### config.mk
export PLATFORM = asap7
export DESIGN_NAME = gen_pair_consumer
export DESIGN_NICKNAME = d
export VERILOG_FILES = /design/src/rtl/gen_pair_consumer.sv
export SDC_FILE = /design/constraint.sdc
export NUM_CORES = 2
export LEC_CHECK = 0
export BUFFER_PORTS_ARGS = -buffer_cell BUFx3_ASAP7_75t_R
export CORE_MARGIN = 1
export CORE_UTILIZATION = 70
export CORNER = BC
export CTS_CLUSTER_SIZE = 12
export DETAILED_ROUTE_END_ITERATION = 16
export PLACE_DENSITY = 0.9
export SYNTH_ARGS = -nofsm -noshare
export SYNTH_HDL_FRONTEND = slang
export SYNTH_SLANG_ARGS = --single-unit
export TNS_END_PERCENT = 50
### constraint.sdc
# times in ps, capacitances in fF
create_clock -name _clock -period 1625 [get_ports _clock]
set_clock_uncertainty 10 [all_clocks]
set_input_delay 243.75 -clock _clock [delete_from_list [all_inputs] [get_ports _clock]]
set_output_delay 243.75 -clock _clock [all_outputs]
set_load 5 [all_outputs]
### src/rtl/gen_pair_consumer.sv
// gen_pair_consumer: launches an upstream two-output generator, absorbs
// its (_out0, _out1) tuples and reduces them to a signed dot product.
//
// Ports:
//   _clock, _reset_n        clock, synchronous active-low reset
//   _start                  host run request (sampled in IDLE only)
//   _gen_start              one-cycle launch pulse to the generator
//   _in0/_in1/_in_valid     yielded tuple and its valid
//   _in_ready               tuple can be accepted (COLLECT only)
//   _in_done                generator done level
//   _sum/_count             dot product and accepted-tuple count
//   _overflow/_truncated    sticky accumulate overflow, MAX_COUNT stop
//   _out_valid/_out_ready   result handshake
//   _busy                   any state other than IDLE
module gen_pair_consumer #(
   parameter int ACC_WIDTH = 64,
   parameter int CNT_WIDTH = 16,
   parameter int MAX_COUNT = 65535
) (
   input  logic                        _clock,
   input  logic                        _reset_n,
   input  logic                        _start,
   output logic                        _gen_start,
   input  logic signed [31:0]          _in0,
   input  logic signed [31:0]          _in1,
   input  logic                        _in_valid,
   output logic                        _in_ready,
   input  logic                        _in_done,
   output logic signed [ACC_WIDTH-1:0] _sum,
   output logic [CNT_WIDTH-1:0]        _count,
   output logic                        _overflow,
   output logic                        _truncated,
   output logic                        _out_valid,
   input  logic                        _out_ready,
   output logic                        _busy
);

   typedef enum logic [1:0] {
      IDLE    = 2'd0,
      LAUNCH  = 2'd1,
      COLLECT = 2'd2,
      REPORT  = 2'd3
   } state_t;

   localparam logic [CNT_WIDTH-1:0] MAX_C = CNT_WIDTH'(MAX_COUNT);

   state_t state_q;
   state_t state_nxt;

   logic signed [ACC_WIDTH-1:0] sum_nxt;
   logic [CNT_WIDTH-1:0]        count_nxt;
   logic                        ovf_nxt;
   logic                        trunc_nxt;

   logic signed [63:0]          prod;
   logic signed [ACC_WIDTH-1:0] prod_ext;
   logic signed [ACC_WIDTH-1:0] acc_add;
   logic                        add_ovf;
   logic                        xfer;

   // Full-width product, sign-extended by the signed size cast.
   assign prod     = 64'($signed(_in0) * $signed(_in1));
   assign prod_ext = ACC_WIDTH'(prod);
   assign acc_add  = _sum + prod_ext;

   // Overflow: both addends share a sign that the result does not.
   assign add_ovf = (_sum[ACC_WIDTH-1] == prod_ext[ACC_WIDTH-1])
                 && (acc_add[ACC_WIDTH-1] != _sum[ACC_WIDTH-1]);

   // _in_ready is only ever high in COLLECT.
   assign xfer = _in_valid & _in_ready;

   always_comb begin
      state_nxt = state_q;
      sum_nxt   = _sum;
      count_nxt = _count;
      ovf_nxt   = _overflow;
      trunc_nxt = _truncated;
      case (state_q)
         IDLE: begin
            if (_start) begin
               state_nxt = LAUNCH;
               sum_nxt   = '0;
               count_nxt = '0;
               ovf_nxt   = 1'b0;
               trunc_nxt = 1'b0;
            end
         end
         LAUNCH: begin
            // _in_done may still be stale from the previous run here.
            state_nxt = COLLECT;
         end
         COLLECT: begin
            if (xfer) begin
               sum_nxt   = acc_add;
               count_nxt = _count + 1'b1;
               if (add_ovf) ovf_nxt = 1'b1;
            end
            if (_in_done) begin
               state_nxt = REPORT;
            end else if (count_nxt == MAX_C) begin
               state_nxt = REPORT;
               trunc_nxt = 1'b1;
            end
         end
         REPORT: begin
            if (_out_valid && _out_ready) state_nxt = IDLE;
         end
         default: state_nxt = IDLE;
      endcase
   end

   // Outputs are registered from the next-state values so they line
   // up with the state they describe.
   always_ff @(posedge _clock) begin
      if (!_reset_n) begin
         state_q    <= IDLE;
         _sum       <= '0;
         _count     <= '0;
         _overflow  <= 1'b0;
         _truncated <= 1'b0;
         _gen_start <= 1'b0;
         _in_ready  <= 1'b0;
         _out_valid <= 1'b0;
         _busy      <= 1'b0;
      end else begin
         state_q    <= state_nxt;
         _sum       <= sum_nxt;
         _count     <= count_nxt;
         _overflow  <= ovf_nxt;
         _truncated <= trunc_nxt;
         _gen_start <= (state_nxt == LAUNCH);
         _in_ready  <= (state_nxt == COLLECT) && (count_nxt < MAX_C);
         _out_valid <= (state_nxt == REPORT);
         _busy      <= (state_nxt != IDLE);
      end
   end

endmodule

### asap7_excerpts/config.mk
# From asap7/config.mk (excerpt)
# The design's config.mk overrides what is set with ?=.
export DONT_USE_CELLS          = *x1p*_ASAP7* *xp*_ASAP7*
export DONT_USE_CELLS          += SDF* ICG*
export IO_PLACER_H             ?= M4
export IO_PLACER_V             ?= M5
export PLACE_DENSITY ?= 0.60
export MIN_ROUTING_LAYER       ?= M2
export MIN_CLK_ROUTING_LAYER   ?= M4
export MAX_ROUTING_LAYER       ?= M7
### asap7_excerpts/tech.lef
# From asap7/lef/asap7_tech_1x_201209.lef (excerpt)
LAYER M1
  TYPE ROUTING ;
  DIRECTION VERTICAL ;
  PITCH 0.036 ;
  WIDTH 0.018 ;
END M1
LAYER M2
  TYPE ROUTING ;
  DIRECTION HORIZONTAL ;
  WIDTH 0.018 ;
  PITCH 0.045 0.036 ;
END M2
LAYER M3
  TYPE ROUTING ;
  DIRECTION VERTICAL ;
  PITCH 0.036 ;
  WIDTH 0.018 ;
END M3
LAYER M4
  TYPE ROUTING ;
  DIRECTION HORIZONTAL ;
  PITCH 0.048 ;
  WIDTH 0.024 ;
END M4
LAYER M5
  TYPE ROUTING ;
  DIRECTION VERTICAL ;
  PITCH 0.048 ;
  WIDTH 0.024 ;
END M5
LAYER M6
  TYPE ROUTING ;
  DIRECTION HORIZONTAL ;
  PITCH 0.064 ;
  WIDTH 0.032 ;
END M6
LAYER M7
  TYPE ROUTING ;
  DIRECTION VERTICAL ;
  PITCH 0.064 ;
  WIDTH 0.032 ;
  TYPE ROUTING ;
  DIRECTION VERTICAL ;
END M7
# From asap7/lef/asap7sc7p5t_28_R_1x_220121a.lef (excerpt)
SITE asap7sc7p5t
  CLASS CORE ;
  SIZE 0.054 BY 0.270 ;
END asap7sc7p5t
### asap7_excerpts/setRC.tcl
# From asap7/setRC.tcl (excerpt)
# kohm/um and fF/um, for estimates until the routed wires are extracted.
set_layer_rc -layer M2 -resistance 4.62311E-02 -capacitance 1.84542E-01
set_layer_rc -layer M3 -resistance 3.63251E-02 -capacitance 1.53955E-01
set_layer_rc -layer M4 -resistance 2.03083E-02 -capacitance 1.89434E-01
set_layer_rc -layer M5 -resistance 1.93005E-02 -capacitance 1.71593E-01
set_layer_rc -layer M6 -resistance 1.18619E-02 -capacitance 1.76146E-01
set_layer_rc -layer M7 -resistance 1.25311E-02 -capacitance 1.47030E-01
set_wire_rc -signal -resistance 3.23151E-02 -capacitance 1.73323E-01
set_wire_rc -clock -resistance 5.13971E-02 -capacitance 1.44549E-01
### asap7_excerpts/cells.lib
/* An excerpt, not the whole library; the values are those that the flow read. Cells: for some kinds
   of gate, the type with the most total area after synthesis. Some cells of the worst setup path
   after synthesis are included. Delay tables are given for some arcs of that path, cut to the rows
   and columns near its slews and loads. Of an arc's conditions, only those that set its delay on
   the path are kept. Units and nominal conditions, the same in each file, are given once. Other
   cells, attributes and tables are omitted. */
/* asap7/lib/NLDM/asap7sc7p5t_INVBUF_RVT_FF_nldm_220122.lib.gz */
library (asap7sc7p5t_INVBUF_RVT_FF_nldm_211120) {
  delay_model : table_lookup;
  capacitive_load_unit (1,ff);
  leakage_power_unit : "1pW";
  time_unit : "1ps";
  voltage_unit : "1V";
  nom_temperature : 0;
  nom_voltage : 0.77;
  operating_conditions (PVT_0P77V_0C) {
    process : 1;
    temperature : 0;
    voltage : 0.77;
  }
  lu_table_template (delay_template_7x7_x1) {
    variable_1 : input_net_transition;
    variable_2 : total_output_net_capacitance;
  }
  cell (INVx1_ASAP7_75t_R) {
    area : 0.04374;
    leakage_power () {
      value : 32.6162;
    }
    pin (Y) {
      direction : output;
      function : "!A";
      max_capacitance : 46.08;
      timing () {
        related_pin : "A";
        timing_sense : negative_unate;
        timing_type : combinational;
        cell_rise (delay_template_7x7_x1) {
          index_1 ("20, 40, 80");
          index_2 ("2.88, 5.76");
          values ( \
            "16.0743, 23.6779", \
            "21.4407, 30.6086", \
            "28.861, 41.2033" \
          );
        }
      }
    }
    pin (A) {
      direction : input;
      capacitance : 0.683716;
    }
  }
}
/* asap7/lib/NLDM/asap7sc7p5t_OA_RVT_FF_nldm_211120.lib.gz */
library (asap7sc7p5t_OA_RVT_FF_nldm_211120) {
  lu_table_template (delay_template_7x7_x1) {
    variable_1 : input_net_transition;
    variable_2 : total_output_net_capacitance;
  }
  cell (OA211x2_ASAP7_75t_R) {
    area : 0.11664;
    pin (Y) {
      direction : output;
      function : "(A1 * B * C) + (A2 * B * C)";
      max_capacitance : 92.16;
      timing () {
        related_pin : "A1";
        timing_sense : positive_unate;
        timing_type : combinational;
        cell_fall (delay_template_7x7_x1) {
          index_1 ("10, 20, 40");
          index_2 ("1.44, 2.88, 5.76");
          values ( \
            "23.382, 26.1797, 30.7215", \
            "25.5373, 28.3181, 32.8476", \
            "29.6306, 32.4652, 37.0322" \
          );
        }
      }
    }
    pin (A1) {
      direction : input;
      capacitance : 0.541166;
    }
    pin (A2) {
      direction : input;
      capacitance : 0.570419;
    }
    pin (B) {
      direction : input;
      capacitance : 0.437017;
    }
    pin (C) {
      direction : input;
      capacitance : 0.447261;
    }
  }
}
/* asap7/lib/NLDM/asap7sc7p5t_SIMPLE_RVT_FF_nldm_211120.lib.gz */
library (asap7sc7p5t_SIMPLE_RVT_FF_nldm_250407) {
  lu_table_template (delay_template_7x7) {
    variable_1 : input_net_transition;
    variable_2 : total_output_net_capacitance;
  }
  cell (AND2x2_ASAP7_75t_R) {
    area : 0.08748;
    cell_leakage_power : 91.3895;
    leakage_power () {
      value : 91.3895;
    }
    pin (Y) {
      direction : output;
      function : "(A * B)";
      max_capacitance : 92.16;
    }
    pin (A) {
      direction : input;
      capacitance : 0.565527;
    }
    pin (B) {
      direction : input;
      capacitance : 0.577011;
    }
  }
  cell (FAx1_ASAP7_75t_R) {
    area : 0.20412;
    cell_leakage_power : 145.43;
    leakage_power () {
      value : 145.43;
    }
    pin (CON) {
      direction : output;
      function : "(!A * !B) + (!A * !CI) + (!B * !CI)";
      max_capacitance : 46.08;
    }
    pin (SN) {
      direction : output;
      function : "(A * B * !CI) + (A * !B * CI) + (!A * B * CI) + (!A * !B * !CI)";
      max_capacitance : 46.08;
    }
    pin (A) {
      direction : input;
      capacitance : 2.04328;
    }
    pin (B) {
      direction : input;
      capacitance : 2.24198;
    }
    pin (CI) {
      direction : input;
      capacitance : 1.65129;
    }
  }
  cell (NAND2x1_ASAP7_75t_R) {
    area : 0.08748;
    pin (Y) {
      direction : output;
      function : "(!A) + (!B)";
      max_capacitance : 46.08;
      timing () {
        related_pin : "A";
        timing_sense : negative_unate;
        timing_type : combinational;
        cell_rise (delay_template_7x7) {
          index_1 ("20, 40");
          index_2 ("1.44, 2.88");
          values ( \
            "14.6909, 18.764", \
            "19.5726, 24.8797" \
          );
        }
      }
    }
    pin (A) {
      direction : input;
      capacitance : 1.07898;
    }
    pin (B) {
      direction : input;
      capacitance : 1.08055;
    }
  }
  cell (OR2x2_ASAP7_75t_R) {
    area : 0.08748;
    pin (Y) {
      direction : output;
      function : "(A) + (B)";
      max_capacitance : 92.16;
      timing () {
        related_pin : "B";
        timing_sense : positive_unate;
        timing_type : combinational;
        cell_fall (delay_template_7x7) {
          index_1 ("5, 10, 20, 40");
          index_2 ("1.44, 2.88");
          values ( \
            "16.225, 18.6723", \
            "17.7157, 20.1673", \
            "20.7449, 23.1828", \
            "25.3558, 27.8826" \
          );
        }
      }
    }
    pin (A) {
      direction : input;
      capacitance : 0.574119;
    }
    pin (B) {
      direction : input;
      capacitance : 0.572042;
    }
  }
  cell (XNOR2x2_ASAP7_75t_R) {
    area : 0.16038;
    cell_leakage_power : 154.365;
    leakage_power () {
      value : 154.365;
    }
    pin (Y) {
      direction : output;
      function : "(A * B) + (!A * !B)";
      max_capacitance : 92.16;
    }
    pin (A) {
      direction : input;
      capacitance : 1.08224;
    }
    pin (B) {
      direction : input;
      capacitance : 1.01434;
    }
  }
  cell (XOR2x1_ASAP7_75t_R) {
    area : 0.17496;
    pin (Y) {
      direction : output;
      function : "(A * !B) + (!A * B)";
      max_capacitance : 46.08;
      timing () {
        related_pin : "B";
        timing_sense : positive_unate;
        timing_type : combinational;
        when : "!A";
        cell_fall (delay_template_7x7) {
          index_1 ("5, 10");
          index_2 ("0.72, 1.44");
          values ( \
            "15.766, 17.2059", \
            "17.2023, 18.6277" \
          );
        }
      }
    }
    pin (A) {
      direction : input;
      capacitance : 1.70045;
    }
    pin (B) {
      direction : input;
      capacitance : 1.69692;
    }
  }
}
Use of the excerpt's cells after synthesis.
Cells by type: FAx1 (count 1034, total area 211.060 µm²); AND2x2 (count 1063, total area 92.991 µm²); INVx1 (count 2024, total area 88.530 µm²); XNOR2x2 (count 283, total area 45.388 µm²); NAND2x1 (count 197, total area 17.234 µm²); OR2x2 (count 144, total area 12.597 µm²); OA211x2 (count 55, total area 6.415 µm²); XOR2x1 (count 1, total area 0.175 µm²); types not in the excerpt (41) (count 1583, total area 186.347 µm²); total (count 6384, total area 660.736 µm²).

Cell delays on the worst setup path before layout. OpenSTA, ideal clock, no wires.

Path kind: input port to flip-flop. Arrival at the input port: 243.8 ps.

Arcs: BUFx2 (arc A to Y, edge in and out fall to fall, input transition 0.0 ps, load 6.26 fF, arc delay 18.4 ps); BUFx2 (arc A to Y, edge in and out fall to fall, input transition 18.5 ps, load 5.78 fF, arc delay 23.7 ps); BUFx2 (arc A to Y, edge in and out fall to fall, input transition 17.5 ps, load 6.97 fF, arc delay 24.8 ps); BUFx2 (arc A to Y, edge in and out fall to fall, input transition 20.3 ps, load 5.68 fF, arc delay 24.1 ps); BUFx2 (arc A to Y, edge in and out fall to fall, input transition 17.3 ps, load 7.17 fF, arc delay 25.0 ps); NAND2x1 (arc A to Y, edge in and out fall to rise, input transition 20.8 ps, load 2.04 fF, arc delay 16.6 ps); FAx1 (arc A to SN, edge in and out rise to fall, input transition 19.9 ps, load 4.47 fF, arc delay 77.4 ps); BUFx2 (arc A to Y, edge in and out fall to fall, input transition 66.9 ps, load 6.57 fF, arc delay 34.8 ps); INVx1 (arc A to Y, edge in and out fall to rise, input transition 20.9 ps, load 3.30 fF, arc delay 17.4 ps); FAx1 (arc CI to SN, edge in and out rise to fall, input transition 23.8 ps, load 2.04 fF, arc delay 48.5 ps); FAx1 (arc A to CON, edge in and out fall to rise, input transition 40.1 ps, load 0.68 fF, arc delay 21.4 ps); FAx1 (arc CON to SN, edge in and out rise to fall, input transition 34.8 ps, load 0.68 fF, arc delay 12.9 ps); [... 15 more ...]; AND2x2 (arc A to Y, edge in and out fall to fall, input transition 8.1 ps, load 4.17 fF, arc delay 19.8 ps); OA211x2 (arc B to Y, edge in and out fall to fall, input transition 13.8 ps, load 1.18 fF, arc delay 27.8 ps); OR2x2 (arc B to Y, edge in and out fall to fall, input transition 10.7 ps, load 2.88 fF, arc delay 20.4 ps); OR4x1 (arc A to Y, edge in and out fall to fall, input transition 11.6 ps, load 1.29 fF, arc delay 25.5 ps); OR3x1 (arc A to Y, edge in and out fall to fall, input transition 12.9 ps, load 0.57 fF, arc delay 19.5 ps); OA211x2 (arc A2 to Y, edge in and out fall to fall, input transition 7.8 ps, load 1.54 fF, arc delay 23.2 ps); OA211x2 (arc A1 to Y, edge in and out fall to fall, input transition 11.5 ps, load 1.65 fF, arc delay 24.1 ps); OA211x2 (arc A2 to Y, edge in and out fall to fall, input transition 11.8 ps, load 1.57 fF, arc delay 24.3 ps); OA21x2 (arc A2 to Y, edge in and out fall to fall, input transition 11.6 ps, load 1.70 fF, arc delay 19.2 ps); OA21x2 (arc A1 to Y, edge in and out fall to fall, input transition 8.8 ps, load 1.64 fF, arc delay 18.1 ps); XOR2x1 (arc B to Y, edge in and out fall to fall, input transition 8.6 ps, load 0.44 fF, arc delay 16.2 ps); AO32x1 (arc B2 to Y, edge in and out fall to fall, input transition 7.9 ps, load 0.62 fF, arc delay 21.4 ps).

Arrival: 1212.5 ps. Required time: 1605.8 ps. Path slack: 393.3 ps.

==> impl_metrics.csv <==
group,metric,value,unit
clock_network,cts.sink_count,88,
floorplanning,dieArea,1071,um^2
drt,drt_iter0_drc,1375,
placement,dpl.hpwl,11670,um
placement,place_congestion,0.6323,
floorplanning,ios,156,
drt,first_pass_iters,7,
drt,ant_nets,0,
critical_path,worstPathRequired,1656,ps
critical_path,rr_startpoint,"_sum[0]$_SDFFE_PN0P_",
clock_network,ctsHtreeMaxLevel,3,
drt,m3_length,7174,um
drt,via_count,47310,
clock_network,cts_root_buffer,"BUFx8",
floorplanning,rows,113,
clock_network,clock_latency,44,ps
critical_path,cp_num_cells,35,
critical_path,slowest_delay,169,ps
global_route,grt_pass1_wl,23040,um
hold_path,min_path_type,"flip-flop to flip-flop",
cells_and_area,fin_nets,7376,
clock_network,cts_resized,0,
placement,post-place-ws,255.3,ps
critical_path,critPathBufInv,7,
critical_path,rrSetupSlack,1024,ps
synth,avgSynthCellArea,0.1035,um^2
global_route,grt-ovfl-total,0,
synth,postSynthCellCount,6384,
critical_path,start_kind,"input pin",
clock_network,cts_setup_buffers,0,
synth,synth-main-ff-cell,"DFFHQNx1",
clock_network,clockBufferDepth,2,
cells_and_area,layout.area.seq,25.66,um^2
timing,rsz0062_at_grt,"no",
drt,route.detailed.drc,0,
synth,ys_seq_elements,88,
critical_path,reg2reg_to,"_sum[62]$_SDFFE_PN0P_",
clock_network,cts_hold_buffers,0,
cells_and_area,fillers,4123,
synth,async_flop_share,0,
clock_network,cts_tree,"done",
drt,viasPerCell,7.212,
hold_path,holdCritStartpoint,"_overflow$_SDFFE_PN0P_",
synth,ys_warn_count,1,
cells_and_area,multi_input_comb_area,525.9,um^2
synth,synth-simple-area-share,0.2455,
synth,synth_xor_area_frac,0.1110,
timing,slew_violations,0,
run,drv_cap,0,
critical_path,path_max_fanout,38,
critical_path,critPathTopFamily,"adder cells",
synth,synth_compound_area_frac,0.09016,
cells_and_area,fin_cells,6560,
global_route,first_global_vias,47400,
drt,routed_wirelength,13880,um
timing,period_share,0.8213,
critical_path,criticalPathCategory,"input pin to flip-flop",
hold_path,hold_path_end,"_overflow$_SDFFE_PN0P_",
clock_network,cts_buffers,9,
drt,wirelength_m2,3826,um
critical_path,cp-end-kind,"flip-flop",
clock_network,cts.clk_slew.worst_paths,15,ps
global_route,grt.total_usage,0.1617,
timing,fmax,749.3,MHz
critical_path,r2r_cells,26,
synth,post_synth_num_cell_types,49,
critical_path,worstPathArrival,1365,ps
synth,syn_nets,7488,
drt,wl_m4,2585,um
floorplanning,die_x,32.72,um
global_route,grt_max_degree,68,
drt,wl_per_cell,2.116,um
timing,period_needed,1335,ps
cells_and_area,antenna_cells,0,
floorplanning,start_util,0.7061,
placement,dp_cells,6544,
timing,hold_viol,0,
floorplanning,core,935.8,um^2
critical_path,crit_path_top_delay_cell,"FAx1",
floorplanning,die_y,32.72,um
timing,tightest_slew,259.3,ps
cells_and_area,syn_to_final_growth,0.6555,%
run_status,status,"finished clean",
timing,setup_violations,0,
timing,setup_tns,0,ps
hold_path,whs_path_depth,1,
critical_path,path_common_cell,"FAx1",
timing,relSlewSlack,0.1897,
cells_and_area,drive_gt1_frac,0.3612,
synth,synth_area,660.7,um^2
synth,ys_seq_area_frac,0.03884,
synth,synth_fa_ha_area_frac,0.3492,
placement,io_buffers,155,
timing,fin_ws,290.5,ps
synth,synth_comb_area_leader,"adder cells",
-- state kept, by name (all words and copies together) (netlist names) --
name,flops
state_q,2
_out_valid,1
_overflow,1
_sum,64
_gen_start,1
_in_ready,1
_busy,1
_count,16
_truncated,1
-- placed cells by master, fill, tap and decap left out, types with 4 or more instances in the layout --
master    Yosys  layout
OA21x2      187     187
OAI22x1       8       8
XOR2x2      171     171
AND3x1      129     129
NOR2x1      116     116
OAI21x1      40      40
BUFx8         0       9
AO211x2       6       6
OA211x2      55      55
NAND2x1     197     197
AO31x2        6       6
OR5x1        10      10
AO221x1       9       9
AND4x1       23      23
OR4x1        31      31
BUFx3         2     157
OR3x1        93      93
AND2x2     1063    1063
FAx1       1034    1034
AO21x1      102     102
OA31x2       12      12
DFFHQNx1     88      88
AOI21x1      38      38
AO32x1       40      40
OA22x2        4       4
XNOR2x2     283     283
NAND3x1       5       5
NOR3x1       11      11
INVx1      2024    2024
OR2x2       144     144
MAJx2       150     150
-- worst max-delay path by stage --
stage	startpoint	to	slack (ps)
after floorplan	_in0[31]	_sum[62]$_SDFFE_PN0P_	393
after CTS	_in1[5]	_sum[62]$_SDFFE_PN0P_	308
after detailed placement	_in1[5]	_sum[62]$_SDFFE_PN0P_	255
after global routing	_in1[5]	_sum[62]$_SDFFE_PN0P_	263
final	_in1[5]	_sum[62]$_SDFFE_PN0P_	290
after global placement	_in1[5]	_sum[62]$_SDFFE_PN0P_	279
-- layer usage --
layer / vias to the layer above / part of all wire / track usage
M1: 15850 / - / -
M2: 26600 / 0.28 / 0.3735
M3: 4557 / 0.52 / 0.3453
M4: 295 / 0.19 / 0.04724
M5: 8 / 0.021 / 0.02150
M6: 2 / 0.00029 / 0
M7: - / 0 / 0
-- metrics by stage --
step	cell area [um^2]	hold WS, ps	utilization
6_report	665.1	31.20	0.7107
5_1_grt	665.1	34.12	0.7107
4_1_cts	665.1	31.41	0.7107
3_5_place_dp	662.1	31.18	0.7075
3_3_place_gp	662.1	30.92	0.7075
2_1_floorplan	660.7	29.17	-
-- cell usage after synthesis (all sizes together) (3+ instances only) --
library cell / instances / area share
INV: 2025 / 0.13
AND2: 1064 / 0.14
FA: 1034 / 0.32
XNOR2: 285 / 0.069
BUF: 280 / 0.031
NAND2: 197 / 0.026
OA21: 187 / 0.029
XOR2: 172 / 0.042
MAJ: 150 / 0.030
OR2: 144 / 0.019
AND3: 130 / 0.017
NOR2: 116 / 0.015
AO21: 103 / 0.014
OR3: 94 / 0.012
DFFHQN: 88 / 0.039
OA211: 55 / 0.0097
AO32: 40 / 0.0071
OAI21: 40 / 0.0071
AOI21: 38 / 0.0067
OR4: 31 / 0.0048
AND4: 23 / 0.0036
OA31: 12 / 0.0040
NOR3: 11 / 0.0027
OR5: 10 / 0.0018
AO221: 9 / 0.0020
OAI22: 8 / 0.0018
AO211: 6 / 0.0021
AO31: 6 / 0.0021
NAND3: 5 / 0.0012
OA22: 4 / 0.00088
AO33: 3 / 0.00066
AOI211: 3 / 0.00079
OA221: 3 / 0.0011
-- cells by family after synthesis --
| logic type | after synthesis |
|---|---|
| compound gates | 524 |
| xor+xnor | 457 |
| fa+ha+maj | 1184 |
| buf+inv | 2305 |
| flops | 88 |
| simple gates | 1826 |
-- area by class of cell --
cell class                      instances  area share
Sequential cell                        88     0.03858
Tap cell                              283     0.01241
Clock inverter                          5    0.001096
Clock buffer                           11    0.003376
Timing Repair Buffer                  157     0.02065
Multi-Input combinational cell       3991      0.7907
Inverter                             2025      0.1332
Power is left out: the tool's default activity adds up to more than one toggle a clock period on the data nets, which glitch-free logic cannot reach.
